--- config.mk ---
export PLATFORM = asap7
export DESIGN_NAME = latency_catch_fifo
export DESIGN_NICKNAME = d
export VERILOG_FILES = /design/src/rtl/latency_catch_fifo.sv
export SDC_FILE = /design/constraint.sdc
export NUM_CORES = 1
export LEC_CHECK = 0
export BUFFER_PORTS_ARGS = -buffer_cell BUFx2_ASAP7_75t_R
export CORE_UTILIZATION = 39
export CORNER = BC
export CTS_CLUSTER_DIAMETER = 40
export DETAILED_ROUTE_END_ITERATION = 10
export GPL_TIMING_DRIVEN = 1
export PLACE_DENSITY_LB_ADDON = 0.2
export SYNTH_ARGS = -nofsm -noshare
export SYNTH_HDL_FRONTEND = slang
export SYNTH_SLANG_ARGS = --single-unit
export TNS_END_PERCENT = 30
--- constraint.sdc ---
# times in ps, capacitances in fF
create_clock -name clk -period 340 [get_ports clk]
set_input_delay 34 -clock clk [delete_from_list [all_inputs] [get_ports clk]]
set_output_delay 34 -clock clk [all_outputs]
set_load 10 [all_outputs]
--- src/rtl/latency_catch_fifo.sv ---
// rtl/latency_catch_fifo.sv - credit-issuing catch FIFO behind a fixed-latency pipeline
// Optional latency checker enabled by defining LATENCY_CHECK_EN (adds err_latency output).
module latency_catch_fifo #(
    parameter int DW    = 16,
    parameter int LAT   = 2,
    parameter int DEPTH = 8,
    localparam int CW   = $clog2(DEPTH + 1)
) (
    input  logic          clk,
    input  logic          rst,
    input  logic          issue_valid,
    output logic          issue_ready,
    input  logic          pipe_valid,
    input  logic [DW-1:0] pipe_data,
    output logic          out_valid,
    input  logic          out_ready,
    output logic [DW-1:0] out_data,
    output logic [CW-1:0] level
`ifdef LATENCY_CHECK_EN
    ,
    output logic          err_latency
`endif
);

    localparam int PW  = $clog2(DEPTH);
    localparam int DCW = $clog2(LAT + 1);

    typedef enum logic [1:0] {S_RESET, S_DRAIN, S_RUN} state_t;

    state_t           state, state_next;
    logic [DCW-1:0]   drain_cnt;
    logic             drain;
    logic [CW-1:0]    count, inflight;
    logic [PW-1:0]    wr_ptr, rd_ptr;
    logic [DW-1:0]    mem [DEPTH];
    logic [CW:0]      committed;
    logic             launch, arrive, pop;

    always_ff @(posedge clk) begin
        if (rst) begin
            state     <= S_RESET;
            drain_cnt <= DCW'(LAT);
        end else begin
            state <= state_next;
            if (drain_cnt != '0)
                drain_cnt <= drain_cnt - 1'b1;
        end
    end

    // State leaves DRAIN on the same edge drain_cnt reaches zero.
    always_comb begin
        state_next = state;
        drain      = 1'b1;
        case (state)
            S_RESET: state_next = (drain_cnt <= DCW'(1)) ? S_RUN : S_DRAIN;
            S_DRAIN: if (drain_cnt == DCW'(1)) state_next = S_RUN;
            S_RUN:   drain = 1'b0;
            default: state_next = S_RESET;
        endcase
    end

    assign committed   = {1'b0, count} + {1'b0, inflight};
    assign issue_ready = !rst && !drain && (committed < (CW+1)'(DEPTH));
    assign launch      = issue_valid && issue_ready;
    // A strobe with nothing in flight cannot be ours; dropping it keeps the credit count honest.
    assign arrive      = pipe_valid && !drain && (inflight != '0);
    assign out_valid   = (count != '0);
    assign pop         = out_valid && out_ready;
    assign out_data    = mem[rd_ptr];
    assign level       = count;

    always_ff @(posedge clk) begin
        if (rst) begin
            count    <= '0;
            inflight <= '0;
            wr_ptr   <= '0;
            rd_ptr   <= '0;
        end else begin
            case ({launch, arrive})
                2'b10:   inflight <= inflight + 1'b1;
                2'b01:   inflight <= inflight - 1'b1;
                default: inflight <= inflight;
            endcase
            case ({arrive, pop})
                2'b10:   count <= count + 1'b1;
                2'b01:   count <= count - 1'b1;
                default: count <= count;
            endcase
            if (arrive) wr_ptr <= wr_ptr + 1'b1;
            if (pop)    rd_ptr <= rd_ptr + 1'b1;
        end
    end

    always_ff @(posedge clk) begin
        if (arrive && !rst)
            mem[wr_ptr] <= pipe_data;
    end

`ifdef LATENCY_CHECK_EN
    logic [LAT-1:0] launch_sr;

    always_ff @(posedge clk) begin
        if (rst) begin
            launch_sr   <= '0;
            err_latency <= 1'b0;
        end else begin
            launch_sr[0] <= launch;
            for (int i = 1; i < LAT; i++)
                launch_sr[i] <= launch_sr[i-1];
            if (state == S_RUN && pipe_valid != launch_sr[LAT-1])
                err_latency <= 1'b1;
        end
    end
`endif

endmodule
==> results of run 1 <==
==> flip-flops by register name (all words and copies together), names as in the netlist, named ones only <==
register / flops
level: 4
mem: 128
state: 2
wr_ptr: 3
inflight: 4
rd_ptr: 3
drain_cnt: 2
==> placed cells by master, fill, tap and decap left out, types with 4 or more instances in the layout <==
master / n
OA211x2: 53
AND2x2: 7
OR3x1: 20
INVx1: 75
OA21x2: 144
AND4x1: 4
INVx3: 5
BUFx10: 16
AO21x1: 22
OR5x1: 7
NAND2x1: 183
DFFHQNx1: 148
BUFx2: 62
OAI21x1: 17
BUFx3: 14
AND3x1: 9
OR2x2: 19
XNOR2x2: 7
==> metal layers <==
layer | part of all wire, % | vias up | GRT usage [%]
M1 | - | 2672 | -
M2 | 41 | 3670 | 16.8
M3 | 51 | 272 | 15.8
M4 | 6.6 | 24 | 2.39
M5 | 1.2 | 0 | 1.30
M6 | 0 | 0 | 0
M7 | 0 | - | 0
==> layout make-up <==
class / instances / area, sq um
timing repair buffer: 75 / 5.74
clock buffer: 25 / 5.53
clock inverter: 7 / 0.583
multi-input combinational: 507 / 50.1
fill: 1239 / 145
sequential: 149 / 43.5
tap: 118 / 3.44
inverter: 75 / 3.28
==> worst min-delay path: stages <==
cell	delay (ps)
BUFx2	10
BUFx2	19
AO21x1	16
==> final timing paths <==
check | startpoint | to | slack (ps) | cells past startpoint
max | flop | out_data[7] | 12 | 5
min | rst | drain_cnt[1] | 5 | 3
max reg2reg | inflight[1] | inflight[2] | 58 | 10
min reg2reg | drain_cnt[0] | drain_cnt[0] | 41 | 1
==> power by group <==
part           internal (mW)  switching, mW  total [mW]
logic                  0.360          0.445       0.805
clock network          0.473          0.271       0.744
registers              0.745         0.0545       0.799
total                   1.58          0.771        2.35
==> stage by stage <==
| step | cell area (sq um) | hold slack, ps | util (%) | total power, mW | setup slack (ps) |
|---|---|---|---|---|---|
| after global placement | 105 | 40.8 | 40.7 | 1.62 | 62.8 |
| after CTS | 112 | 4.26 | 43.6 | 2.36 | 38.8 |
| after global routing | 112 | 3.21 | 43.6 | 2.41 | 23.9 |
| after floorplan | 102 | 39.5 | - | 1.51 | 71.3 |
| final | 112 | 4.90 | 43.6 | 2.35 | 11.9 |
| after detailed placement | 105 | 40.8 | 40.7 | 1.62 | 57.1 |
==> logic make-up after synthesis <==
family	after synthesis	share of synthesized area [%]
compound gates	240	24.9
xor+xnor	8	1.26
fa+ha+maj	3	0.600
buf+inv	130	8.38
flops	149	42.6
simple gates	256	22.3
==> impl_metrics.ini, run 1 <==
[status]
status = completed

[floorplan]
row_count = 59
die_area_sq_um = 331
pin_count = 43
die-height_microns = 18.2
core-area_sq_um = 257
fp.dieW_microns = 18.2
initial_utilization_pct = 39.7

[setup_path]
path_max_fanout = 80
worst_path_max_delay_cell = OA211x2
path_cells = BUFx6f, OA211x2, OR3x1, OA21x2, BUFx2
worstPathRequired_ps = 306
arrival_ps = 294
crit_family = compound AO/OA/AOI/OAI gates
critPathKind = flop to output port
path_buf_inv = 2
max_stage_delay_ps = 51
worstSetupEndpointType = output port
critPathLaunchType = flop

[synthesis]
syn_area_sq_um = 102
synth.area.top_cells = DFFHQNx1 (43%), NAND2x1 (16%), OA21x2 (14%)
synth_cell_types = 28
synth_top_area_cell = DFFHQNx1
synthCells = 786
synth-seq-cells = 149
syn-num-nets = 810
avgSynthCellArea_sq_um = 0.130
synth_warnings = 1
ys_top_cells_by_count = NAND2x1 (183), DFFHQNx1 (149), OA21x2 (144), INVx1 (75), OA211x2 (53)
ys_seq_area_share_pct = 42.6
postSynth.asyncResetShare_pct = 0
synth.most_common_cell = NAND2x1
ys.flop_type = DFFHQNx1
synth_top_area_share_pct = 42.6

[clock_tree]
h-tree-depth = 4
postCtsHoldBufs = 18
cts_buffer_depth = 2
clk_pin_slew_ps = 15
cts-resized-gates = 0
numCtsBuffers = 17
cts_setup_buffers = 0
cts_root_buf = BUFx4
cts_tree = built
clk_latency_ps = 63
cts_sinks = 149

[power]
leakagePower_nw = 77.0
power.density_nw_per_um2 = 20900
peakVddDrop_uv = 9040

[sta]
fmaxAchievable_ghz = 3.05
finalHoldViolCount = 0
setup_viol = 0
worstMarginPinSlew_ps = 166
slew_violations = 0
period_needed_ps = 328
min_period_over_period_pct = 96.5
skew_ps = 5.01
relSlewSlack_pct = 48.2
rsz0062_at_grt = false
tns_ps = 0

[drt]
route.m3.wl_mm = 1.01
postRouteAntennaNets = 0
wirelength_mm = 1.97
vias = 6638
viasPerCell = 6.94
wl_per_cell_microns = 2.06
drc_errors = 0
wl_m2_microns = 801
dr.first_iter.drc_count = 109
wl_m4_microns = 129
firstDrtPassIters = 4

[global_routing]
grt-ovfl-total = 0
grt_pass1_vias = 6394
grt_pass1_wl_mm = 3.15
grt.total_usage_pct = 7.47
grt_max_degree = 81

[cells_and_area]
fin_nets = 849
drive_above_1_share_pct = 40.9
n_antenna_cell = 0
final_cells = 956
syn2layout_area_growth_pct = 9.82

[placement]
gp_congestion = 0.518
dp_hpwl_mm = 1.21
dp.cells = 906
io_buffers = 42

[job]
maxCapViolations = 0

[hold_path]
hold_class = primary input to flop
No activity file was read; power rests on OpenSTA's default activity.
==> run 2, diff against run 1 <==
PLACE_DENSITY_LB_ADDON = 0.15   (was 0.2)
==> impl_metrics.ini, run 2 (synthesized netlist as in run 1, its figures left out) <==
[status]
status = completed

[power]
p_int_mw = 1.60
seq_power_share_pct = 33.8
peakVddDrop_uv = 9610
leakagePower_nw = 77.1
power_frac_clock_pct = 32.0
power.density_nw_per_um2 = 21100
p_switching_mw = 0.767
switching_share_pct = 32.4
power_frac_comb_pct = 34.2

[sta]
setup_viol = 0
tns_ps = 0
fin_ws_ps = 22.1
fmaxAchievable_ghz = 3.15
finalHoldViolCount = 0
slew_violations = 0
relSlewSlack_pct = 54.8
period_needed_ps = 318
skew_ps = 5.59
worstMarginPinSlew_ps = 145
min_period_over_period_pct = 93.5
rsz0062_at_grt = false
holdWs_ps = 6.06

[floorplan]
fp.dieW_microns = 18.2
pin_count = 43
die_area_sq_um = 331
initial_utilization_pct = 39.7
core-area_sq_um = 257
die-height_microns = 18.2
row_count = 59

[drt]
wirelength_mm = 2.05
wl_per_cell_microns = 2.16
viasPerCell = 7.07
drc_errors = 0
postRouteAntennaNets = 0
dr.first_iter.drc_count = 134
firstDrtPassIters = 3
vias = 6708

[cells_and_area]
fin_util_pct = 43.6
syn2layout_area_growth_pct = 9.72
drive_above_1_share_pct = 40.4
n_fill_cell = 1259
fin_nets = 845
final_area_sq_um = 112
n_antenna_cell = 0
largest_reg_flops = 128
largest-register = mem
final_cell_mix = NAND2x1 (183), DFFHQNx1 (148), OA21x2 (144)
mostFrequentLayoutCell = NAND2x1

[global_routing]
grt.total_usage_pct = 7.77
grt_max_degree = 81
grt_pass1_wl_mm = 3.23
grt-ovfl-total = 0
grt_pass1_vias = 6403

[clock_tree]
numCtsBuffers = 17
h-tree-depth = 4
cts_buffer_depth = 2
cts_root_buf = BUFx4
clk_pin_slew_ps = 14
postCtsHoldBufs = 18
cts-resized-gates = 0
cts_setup_buffers = 0
cts_sinks = 149
cts_tree = built
clk_latency_ps = 64

[setup_path]
reg2reg_from = inflight[1]
worst_path_max_delay_cell = OA211x2
worstSetupEndpointType = output port
critPathKind = flop to output port
max_stage_delay_ps = 48
critPathLaunchType = flop
path_max_fanout = 80
arrival_ps = 284
worstPathRequired_ps = 306
path_cells = BUFx6f, OA211x2, OR3x1, OA21x2, BUFx2

[placement]
dp_hpwl_mm = 1.22
pre_cts_ws_ps = 58.3
dpl_cell_area_sq_um = 105
io_buffers = 42
gp_congestion = 0.519

[hold_path]
min_from = pipe_data[14]
hold_class = primary input to flop

[job]
maxCapViolations = 0
-- run 2: power by group through the flow --
stage	Clock [mW]	Sequential, mW	Combinational [mW]
after floorplan	0	0.812	0.696
after global placement	0	0.819	0.802
after detailed placement	0	0.820	0.805
after CTS	0.760	0.800	0.812
after global routing	0.783	0.803	0.840
final	0.755	0.800	0.808
-- run 2: metal layers --
| layer | wire length, microns | global-route usage [%] |
|---|---|---|
| M6 | 0 | 0 |
| M7 | 0 | 0 |
| M5 | 34 | 1.69 |
| M3 | 1010 | 15.8 |
| M4 | 121 | 2.14 |
| M2 | 878 | 18.2 |
-- run 2: metrics by stage --
stage	cells	total power, mW
global placement	902	1.62
floorplan	786	1.51
CTS	949	2.37
detailed placement	902	1.63
finish	949	2.36
global route	949	2.43
-- run 2: area by class of cell --
type | count | area [sq um] | share of cell area (%)
Clock inverter | 3 | 0.219 | 0.195
Tap cell | 118 | 3.44 | 3.07
Inverter | 75 | 3.28 | 2.93
Timing Repair Buffer | 71 | 5.69 | 5.08
Clock buffer | 26 | 5.85 | 5.22
Multi-Input combinational cell | 507 | 50.1 | 44.7
Sequential cell | 149 | 43.5 | 38.8
-- run 2: final timing paths --
| kind | endpoint | slack (ps) | cells past startpoint |
|---|---|---|---|
| worst max-delay path | out_data[8] | 22 | 5 |
| worst min-delay path | mem[0][14] | 6 | 3 |
| worst max register to register | inflight[2] | 61 | 10 |
| worst min register to register | state[0] | 42 | 1 |
-- run 2: critical path, delay by kind of cell, from the launching register on --
kind            cells  cell delay [ps]
compound gates      2               61
buf+inv             2               55
flops               1               44
simple gates        1               21
